File: config.mk
export PLATFORM = asap7
export DESIGN_NAME = instr_fetch_unit
export DESIGN_NICKNAME = d
export VERILOG_FILES = /design/src/rtl/riscv_fetch_pkg.sv /design/src/rtl/fetch_timeout_ctr.sv /design/src/rtl/instr_fetch_unit.sv
export SDC_FILE = /design/constraint.sdc
export NUM_CORES = 1
export LEC_CHECK = 0
export BUFFER_PORTS_ARGS = -buffer_cell BUFx2_ASAP7_75t_R
export CAP_MARGIN = 20
export CORE_ASPECT_RATIO = 0.5
export CORE_MARGIN = 3
export CORE_UTILIZATION = 57
export CORNER = TC
export DETAILED_ROUTE_END_ITERATION = 8
export PLACE_DENSITY = 0.84
export SKIP_CTS_REPAIR_TIMING = 1
export SYNTH_ARGS = -nofsm -noshare
export SYNTH_HDL_FRONTEND = slang
export SYNTH_SLANG_ARGS = --single-unit
File: constraint.sdc
# times in ps, capacitances in fF
create_clock -name CLK -period 1200 [get_ports CLK]
set_input_delay 240 -clock CLK [delete_from_list [all_inputs] [get_ports CLK]]
set_output_delay 240 -clock CLK [all_outputs]
set_load 3 [all_outputs]
File: src/rtl/riscv_fetch_pkg.sv
// Shared fetch-stage definitions: FSM state encoding, the NOP word, and the opcode map
// that the control FSM also decodes against.
package riscv_fetch_pkg;

    typedef enum logic [1:0] {
        ST_IDLE = 2'd0,
        ST_WAIT = 2'd1,
        ST_DONE = 2'd2
    } fetch_state_e;

    localparam logic [31:0] NOP_INSTR = 32'h00000013;

    localparam logic [6:0] OP_R      = 7'b0110011;
    localparam logic [6:0] OP_I      = 7'b0010011;
    localparam logic [6:0] OP_LOAD   = 7'b0000011;
    localparam logic [6:0] OP_STORE  = 7'b0100011;
    localparam logic [6:0] OP_BRANCH = 7'b1100011;
    localparam logic [6:0] OP_LUI    = 7'b0110111;
    localparam logic [6:0] OP_JAL    = 7'b1101111;

endpackage

File: src/rtl/fetch_timeout_ctr.sv
// Wait-state counter for the fetch stage; expired fires on the LIMIT-th consecutive enabled cycle.
module fetch_timeout_ctr #(
    parameter int unsigned LIMIT = 15
) (
    input  logic CLK,
    input  logic RST,
    input  logic clr,
    input  logic en,
    output logic expired
);

    localparam int CNT_W = (LIMIT > 1) ? $clog2(LIMIT) : 1;

    logic [CNT_W-1:0] count;

    // The count never needs to pass LIMIT-1; the expiring cycle itself is the LIMIT-th.
    assign expired = en && (count == CNT_W'(LIMIT - 1));

    always_ff @(posedge CLK or posedge RST) begin
        if (RST) begin
            count <= '0;
        end else if (clr) begin
            count <= '0;
        end else if (en && !expired) begin
            count <= count + 1'b1;
        end
    end

endmodule

File: src/rtl/instr_fetch_unit.sv
// Fetch stage: owns PC and IR, runs the req/ack handshake with instruction memory.
// Optional wait-state abort is compiled in with `define FETCH_TIMEOUT_EN.
module instr_fetch_unit
    import riscv_fetch_pkg::*;
#(
    parameter int unsigned          PC_W        = 64,
    parameter logic [PC_W-1:0]      RESET_PC    = '0,
    parameter int unsigned          TIMEOUT_CYC = 15
) (
    input  logic            CLK,
    input  logic            RST,
    input  logic            fetch_req,
    input  logic            pc_wr,
    input  logic [PC_W-1:0] pc_wr_data,
    output logic            mem_req,
    output logic [PC_W-1:0] mem_addr,
    input  logic [31:0]     mem_rdata,
    input  logic            mem_ack,
    output logic [PC_W-1:0] PC,
    output logic [31:0]     INSTRUCAO,
    output logic [6:0]      op_code,
    output logic            instr_valid,
    output logic            busy,
    output logic            misalign,
    output logic            fetch_err
);

    fetch_state_e    state;
    logic [PC_W-1:0] eff_addr;
    logic            tmo_expired;

    // A same-cycle PC write is bypassed so a branch target can be fetched immediately.
    assign eff_addr = pc_wr ? pc_wr_data : PC;
    assign op_code  = INSTRUCAO[6:0];
    assign busy     = (state != ST_IDLE);

`ifdef FETCH_TIMEOUT_EN
    fetch_timeout_ctr #(
        .LIMIT (TIMEOUT_CYC)
    ) u_timeout (
        .CLK     (CLK),
        .RST     (RST),
        .clr     (state != ST_WAIT),
        .en      ((state == ST_WAIT) && !mem_ack),
        .expired (tmo_expired)
    );

    always_ff @(posedge CLK or posedge RST) begin
        if (RST) begin
            fetch_err <= 1'b0;
        end else if (tmo_expired) begin
            fetch_err <= 1'b1;
        end
    end
`else
    localparam int unsigned unused_timeout_cyc = TIMEOUT_CYC;
    assign tmo_expired = 1'b0;
    assign fetch_err   = 1'b0;
`endif

    always_ff @(posedge CLK or posedge RST) begin
        if (RST) begin
            state       <= ST_IDLE;
            PC          <= RESET_PC;
            INSTRUCAO   <= 32'h0;
            mem_addr    <= '0;
            mem_req     <= 1'b0;
            instr_valid <= 1'b0;
            misalign    <= 1'b0;
        end else begin
            instr_valid <= 1'b0;
            misalign    <= 1'b0;
            if (pc_wr) begin
                PC <= pc_wr_data;
            end
            case (state)
                ST_IDLE: begin
                    if (fetch_req) begin
                        if (eff_addr[1:0] != 2'b00) begin
                            misalign <= 1'b1;
                        end else begin
                            mem_addr <= eff_addr;
                            mem_req  <= 1'b1;
                            state    <= ST_WAIT;
                        end
                    end
                end
                ST_WAIT: begin
                    // A late ack on the expiry cycle still wins over the abort.
                    if (mem_ack) begin
                        INSTRUCAO   <= mem_rdata;
                        mem_req     <= 1'b0;
                        instr_valid <= 1'b1;
                        state       <= ST_DONE;
                    end else if (tmo_expired) begin
                        INSTRUCAO   <= NOP_INSTR;
                        mem_req     <= 1'b0;
                        instr_valid <= 1'b1;
                        state       <= ST_DONE;
                    end
                end
                ST_DONE: begin
                    state <= ST_IDLE;
                end
                default: begin
                    state <= ST_IDLE;
                end
            endcase
        end
    end

endmodule

Yosys cells after proc, flatten, opt, wreduce, memory -nomap -nowiden

Cells that the tools add are included.

Output and inout port bits: 172
Register bits after elaboration: 165
Logic and storage cells: 35
Input port bits: 101

Bitwise operators: 1
Reductions and logical operators: 8
Multiplexer cells: 15
Eq/ne operators: 4

Operators by type and width:

| operator                                             | count |
|---|---|
| two-way mux 64 bit                                   | 1 |
| two-way mux 32 bit                                   | 1 |
| two-way mux 1 bit                                    | 8 |
| two-way mux 2 bit                                    | 3 |
| != test 2 bit (second input constant)                | 3 |
| AND reduction 3 bit                                  | 2 |
| nonzero test 2 bit                                   | 3 |
| one-hot mux 2 bit (2 select lines)                   | 1 |
| AND reduction 4 bit                                  | 1 |
| equality test 2 x 1 -> 1 bit (second input constant) | 1 |
| logical NOT 2 bit                                    | 1 |
| one-hot mux 1 bit (2 select lines)                   | 1 |
| AND reduction 2 bit                                  | 1 |
| inverter 1 bit                                       | 1 |

Logic depth before layout (Yosys ltp)

Gate-level depths: netlist of run 1.

Depth after elaboration: 5
Gate-level depth with buffers: 7
Mapped depth without buffers: 4

Worst setup path after synthesis of run 1

Ideal clock, no wire load.

Path type: input-to-reg
Start point: in pc_wr
End point: reg mem_addr[10]
Slack: 788.0 ps
Data required time: 1173.7 ps
Buffers on the path: 3
Stages on the path: 6
Arrival: 385.7 ps
Library setup time: 26.3 ps
Cell sequence: BUFx2 OR3x1 BUFx3 BUFx3 AOI211x1 AOI21x1

Word-level cells in the longest chain between the ends: 4

RTL lines:

| element                              | line                   | text |
|---|---|---|
| start, declared                      | instr_fetch_unit.sv:13 | `input logic pc_wr,` |
| two-way mux 64 bit (*)               | --                     |  |
| nonzero test 2 bit                   | instr_fetch_unit.sv:79 | `if (eff_addr[1:0] != 2'b00) begin` |
| inverter 1 bit (no source line)      | --                     |  |
| AND reduction 3 bit (no source line) | --                     |  |
| end signal, assigned                 | instr_fetch_unit.sv:82 | `mem_addr <= eff_addr;` |
| end, declared                        | instr_fetch_unit.sv:16 | `output logic [PC_W-1:0] mem_addr,` |

Every way passes the cells marked *; elsewhere a longest branch is shown, timed or not.
A chain may end at the register's enable or synchronous reset.

Worst setup path after layout of run 1

Start point: in pc_wr
End point: reg mem_addr[1]

Same word-level chain as after synthesis.

==> results.toml, run 1 <==
[outcome]
status = "finished clean"

[cells_and_area]
syn2layout_area_growth_pct = 26.0
layout.nets = 1229
final_common_cell = "BUFx2"
diodes = 0
drive_gt1_share_pct = 39.2
finalInstanceArea_sq_um = 141
fillers = 901
final_cell_mix = "BUFx2 (273), INVx1 (167), DFFASRHQNx1 (165), TIEHIx1 (165), AND2x2 (66)"

[die]
start_util_pct = 60.0
ios = 273
dieArea_sq_um = 412
core_sq_um = 187
num_rows = 35
dieWidth_microns = 25.9
die_h_microns = 15.9

[hold_path]
hp-class = "reg -> reg"
hold_path_startpoint = "mem_addr[8]"
min_to = "mem_addr[8]"
min_path_cells = 1

[placed_design]
pre_cts_ws_ps = 461
detailed_place_hpwl_microns = 2340
port_buffers = 271
gp_congestion = 0.568
placed_area_sq_um = 136

[synth]
ys_seq_area_share_pct = 55.7
ys_ff_latch = 165
yosysWarnings = 1
syn-cell-area_sq_um = 112
yosysUniqueCellTypes = 21
synthCells = 723
syn_avg_cell_area_sq_um = 0.155

[grt]
grt_max_degree = 95
m4_usage_pct = 6.04
busiest_layer = "M3"
grt_pass1_vias = 7580
grt_use_m2_pct = 14.9
grt.overflow.total = 0
grt.total_usage_pct = 8.73
grt_pass1_wl_microns = 4470
m3_usage_pct = 17.4

[clock_tree]
htree_num_levels = 4
numCtsBuffers = 17
clock-sinks = 165
clk_path_buf_depth = 2
cts-root-buf = "BUFx4"
path_clk_slew_ps = 15
insertion_delay_ps = 84
cts_tree = "done"

[timing]
maxSlewHeadroom_pct = 16.8
fin_ws_ps = 529
tightest_slew_ps = 266
period_needed_ps = 671
fin_skew_ps = 6.17
slew_violations = 0
grt_setup_unrepaired = "no"
tns_ps = 0
fmax_ghz = 1.49
finalSetupViolations = 0
period_share_pct = 55.9
hold_violations = 0

[setup_path]
worstPathMaxFanout = 65
reg2reg_to = "mem_addr[1]"
rrSetupSlack_ps = 691
timing.rr.start = "state[1]"
critPathArrivalTime_ps = 729
critPathRequiredTime_ps = 1259
start_kind = "input port"
worst-setup-path-type = "in -> reg"
reg2regPathDepth = 6
end_kind = "register"

[power_and_ir_drop]
ir_drop_v = 0.00137
p_per_area_nw_per_um2 = 4030
p_leak_nw = 91.5

[drt]
via_per_inst = 6.62
drc_errors = 0
first_pass_iters = 4
drtIter0Drc = 194
wl_microns = 3040
ant_nets = 0
vias = 8008
wl_per_cell_microns = 2.51

[flow_run]
maxCapViolCount = 0
## where the power goes
group	internal (mW)	total, mW	switching (mW)	leakage (nW)
clock network	0.0812	0.142	0.0609	7.38
logic	0.0796	0.199	0.120	54.2
registers	0.204	0.228	0.0241	29.9
## cell usage after synthesis
library cell  count  area share [%]
NAND2x1           2            0.16
BUFx6f            1            0.13
BUFx2            41             2.7
TIEHIx1           1           0.039
NAND2x2           1            0.13
AO21x2            1           0.091
OA21x2           33             3.0
INVx1           169             6.6
AOI211x1         61             9.5
DFFASRHQNx1     165              56
OR2x2            34             2.6
OR3x1             4            0.31
AND2x2           66             5.1
AOI21x1          62             6.4
AND5x1            1            0.10
BUFx3             7            0.55
AO221x1           1            0.13
INVx2             1           0.052
AO21x1           64             5.0
BUFx12f           7             1.6
TIELOx1           1           0.039
## routing by layer
layer | vias up | part of all wire (%) | wire length (microns)
M7 | - | 0 | 0
M6 | 0 | 0 | 0
M5 | 0 | 11 | 329
M4 | 217 | 16 | 480
M3 | 657 | 47 | 1420
M2 | 4248 | 27 | 810
M1 | 2886 | - | -
## metrics by stage
step	instances	hold slack (ps)	utilization, %	total power [mW]
floorplan	887	56.2	-	0.364
global placement	1179	57.7	72.8	0.431
detailed placement	1179	58.2	72.8	0.433
CTS	1209	58.0	75.6	0.574
global route	1209	59.1	75.6	0.589
finish	1209	57.7	75.6	0.570
## worst max-delay path by stage
stage	from	to	slack (ps)
CTS	pc_wr	mem_addr[1]	543
finish	pc_wr	mem_addr[1]	529
detailed placement	pc_wr	mem_addr[0]	461
global route	pc_wr	mem_addr[1]	519
global placement	pc_wr	mem_addr[1]	464
floorplan	RST	INSTRUCAO[0]	511
## flip-flops by register name (all words and copies together) (netlist names)
name,flops
INSTRUCAO,32
PC,64
instr_valid,1
mem_addr,64
mem_req,1
misalign,1
state,2
## critical path: stages
cell    delay, ps
BUFx2          78
INVx2          27
OR3x1          20
BUFx3          85
AO21x2         98
BUFx3          85
AND2x2         43
## area by class of cell
cell class | instances | area, sq um | area share [%]
flip-flops and latches | 165 | 62.5 | 44.2
clock buffers | 25 | 4.68 | 3.31
inverters | 170 | 7.51 | 5.31
clock inverters | 5 | 0.437 | 0.309
repair buffers | 278 | 20.4 | 14.4
multi-input cells | 330 | 36.7 | 25.9
well taps | 70 | 2.04 | 1.44
tie cells | 166 | 7.26 | 5.13
## cells by family (layout without fill, tap and decap cells)
| group | count (synthesis) | count (layout) | synth area share, % |
|---|---|---|---|
| flops | 165 | 165 | 55.7 |
| buf+inv | 226 | 478 | 11.6 |
| simple gates | 108 | 108 | 8.49 |
| compound gates | 222 | 222 | 24.1 |
| other cells | 2 | 166 | 0.0779 |
No activity file was read; power rests on OpenSTA's default activity.
==> inputs of run 2 (changes only) <==
--- a/config.mk
+++ b/config.mk
@@ -9,10 +9,10 @@
 export CAP_MARGIN = 20
 export CORE_ASPECT_RATIO = 0.5
 export CORE_MARGIN = 3
-export CORE_UTILIZATION = 57
+export CORE_UTILIZATION = 53
 export CORNER = TC
 export DETAILED_ROUTE_END_ITERATION = 8
-export PLACE_DENSITY = 0.84
+export PLACE_DENSITY = 0.78
 export SKIP_CTS_REPAIR_TIMING = 1
 export SYNTH_ARGS = -nofsm -noshare
 export SYNTH_HDL_FRONTEND = slang
==> constraint.sdc (replaced) <==
# times in ps, capacitances in fF
create_clock -name CLK -period 680 [get_ports CLK]
set_input_delay 136 -clock CLK [delete_from_list [all_inputs] [get_ports CLK]]
set_output_delay 136 -clock CLK [all_outputs]
set_load 3 [all_outputs]
==> run 2 against run 1 <==
Via count is 0.72% lower. First-iteration DRC count is 7.7% lower. Critical path depth is 2 lower. Register-to-register slack worse by 440 ps. Sequential share of layout area is 0.16 points lower. Non-clock buffer count is 1 higher. Worst setup slack worse by 280 ps. Sequential power is 76% higher. Utilization is 6.3 points lower. Clock skew is 1.2 ps lower. Clock power is 70% higher. Largest cell class unchanged.
==> results.toml, run 2 (synthesis gave the netlist of run 1 again) <==
[cells_and_area]
multi_input_area_sq_um = 36.7
syn2layout_area_growth_pct = 26.4
diodes = 0
finalInstanceArea_sq_um = 142
final_common_cell = "BUFx2"
reg_top3 = "PC x64, mem_addr x64, INSTRUCAO x32"
final_cell_mix = "BUFx2 (277), INVx1 (167), DFFASRHQNx1 (165), TIEHIx1 (165), AND2x2 (66)"
layout.nets = 1230
regArea_sq_um = 62.5
fillers = 1060
drive_gt1_share_pct = 39.2

[clock_tree]
cts_tree = "done"
clk_path_buf_depth = 2
numCtsBuffers = 17
clock-sinks = 165
cts-root-buf = "BUFx4"
insertion_delay_ps = 84
htree_num_levels = 4
path_clk_slew_ps = 15

[setup_path]
critPathArrivalTime_ps = 495
slowest_delay_ps = 115
start_kind = "register"
critPathSlowestCell = "AO21x2"
reg2regPathDepth = 5
worstPathMaxFanout = 39
worst-setup-path-type = "reg -> reg"
worstPathCellList = "NAND2x2, OR2x2, AO21x2, BUFx6f, AND2x2"
end_kind = "register"
critPathRequiredTime_ps = 745

[drt]
wl_per_cell_microns = 2.49
drc_errors = 0
vias = 7950
drtIter0Drc = 179
wl_microns = 3020
first_pass_iters = 4
via_per_inst = 6.55
ant_nets = 0

[power_and_ir_drop]
p_int_mw = 0.641
p_leak_nw = 92.1
comb_power_share_pct = 35.3
ir_drop_v = 0.00215
pwr-share-clk_pct = 24.3
p_sw_share_pct = 35.5
pwr-share-seq_pct = 40.4
p_per_area_nw_per_um2 = 7000
switching_power_mw = 0.353

[placed_design]
gp_congestion = 0.559
port_buffers = 271
detailed_place_hpwl_microns = 2320
placed_area_sq_um = 137

[timing]
hold_violations = 0
tns_ps = 0
fmax_ghz = 2.32
maxSlewHeadroom_pct = 17.8
tightest_slew_ps = 263
slew_violations = 0
period_needed_ps = 430
fin_skew_ps = 4.97
grt_setup_unrepaired = "no"
period_share_pct = 63.3
finalSetupViolations = 0

[hold_path]
min_path_cells = 1
hp-class = "reg -> reg"

[grt]
grt.total_usage_pct = 8.29
grt_pass1_wl_microns = 4460
grt_max_degree = 134
grt_pass1_vias = 7627
grt.overflow.total = 0

[die]
dieWidth_microns = 26.6
dieArea_sq_um = 433
start_util_pct = 54.8
num_rows = 37
core_sq_um = 205
ios = 273
die_h_microns = 16.3

[flow_run]
maxCapViolCount = 0

[outcome]
status = "finished clean"
[run 2: cell types whose count changed in the layout (fill, tap and decap cells not counted), sizes merged]
cell | previous run | this run
BUF | 303 | 307
INV | 175 | 172
[run 2: per-stage QoR]
step / hold slack, ps / setup slack, ps / instances / utilization (%) / total power, mW
2_1_floorplan: 56.2 / 94.9 / 887 / - / 0.641
3_3_place_gp: 57.8 / 207 / 1183 / 66.7 / 0.760
3_5_place_dp: 58.3 / 207 / 1183 / 66.7 / 0.764
4_1_cts: 57.9 / 264 / 1213 / 69.1 / 1.00
5_1_grt: 59.1 / 244 / 1214 / 69.3 / 1.03
6_report: 57.7 / 250 / 1214 / 69.3 / 0.995
[run 2: worst max-delay path, delay by kind of cell, from the launching register on]
| family | cells | cell delay, ps |
|---|---|---|
| buffers and inverters | 1 | 60 |
| AO/OA/AOI/OAI | 1 | 115 |
| AND/OR/NAND/NOR | 3 | 121 |
| flip-flops | 1 | 79 |
[run 2: layout make-up]
cell class                      instances  area share (%)
Clock inverter                          2           0.113
Clock buffer                           28            3.34
Sequential cell                       165            44.0
Multi-Input combinational cell        330            25.8
Tie cell                              166            5.11
Inverter                              170            5.29
Timing Repair Buffer                  279            14.8
Tap cell                               74            1.52
[run 2: power groups by stage]
stage	Clock, mW	Combinational, mW	Sequential (mW)
6_report	0.241	0.351	0.402
4_1_cts	0.242	0.357	0.402
3_5_place_dp	0	0.356	0.408
5_1_grt	0.252	0.371	0.406
3_3_place_gp	0	0.354	0.407
2_1_floorplan	0	0.237	0.404
[run 2: layer usage]
metal  vias up  track usage (%)  wire length, microns
M1        2888                -                     -
M2        4260             13.6                   813
M3         583             17.0                  1470
M4         219             5.25                   399
M5           0             5.08                   339
M6           0                0                     0
M7           -                0                     0
[run 2: final timing paths]
check                      slack, ps            end    startpoint
max reg2reg                      250    mem_addr[0]      state[0]
max                              250    mem_addr[0]      state[0]
min reg2reg                       58   mem_addr[15]  mem_addr[15]
min                               58   mem_addr[15]  mem_addr[15]
min in group asynchronous         65    mem_addr[0]           RST
max in group asynchronous        413  INSTRUCAO[21]           RST
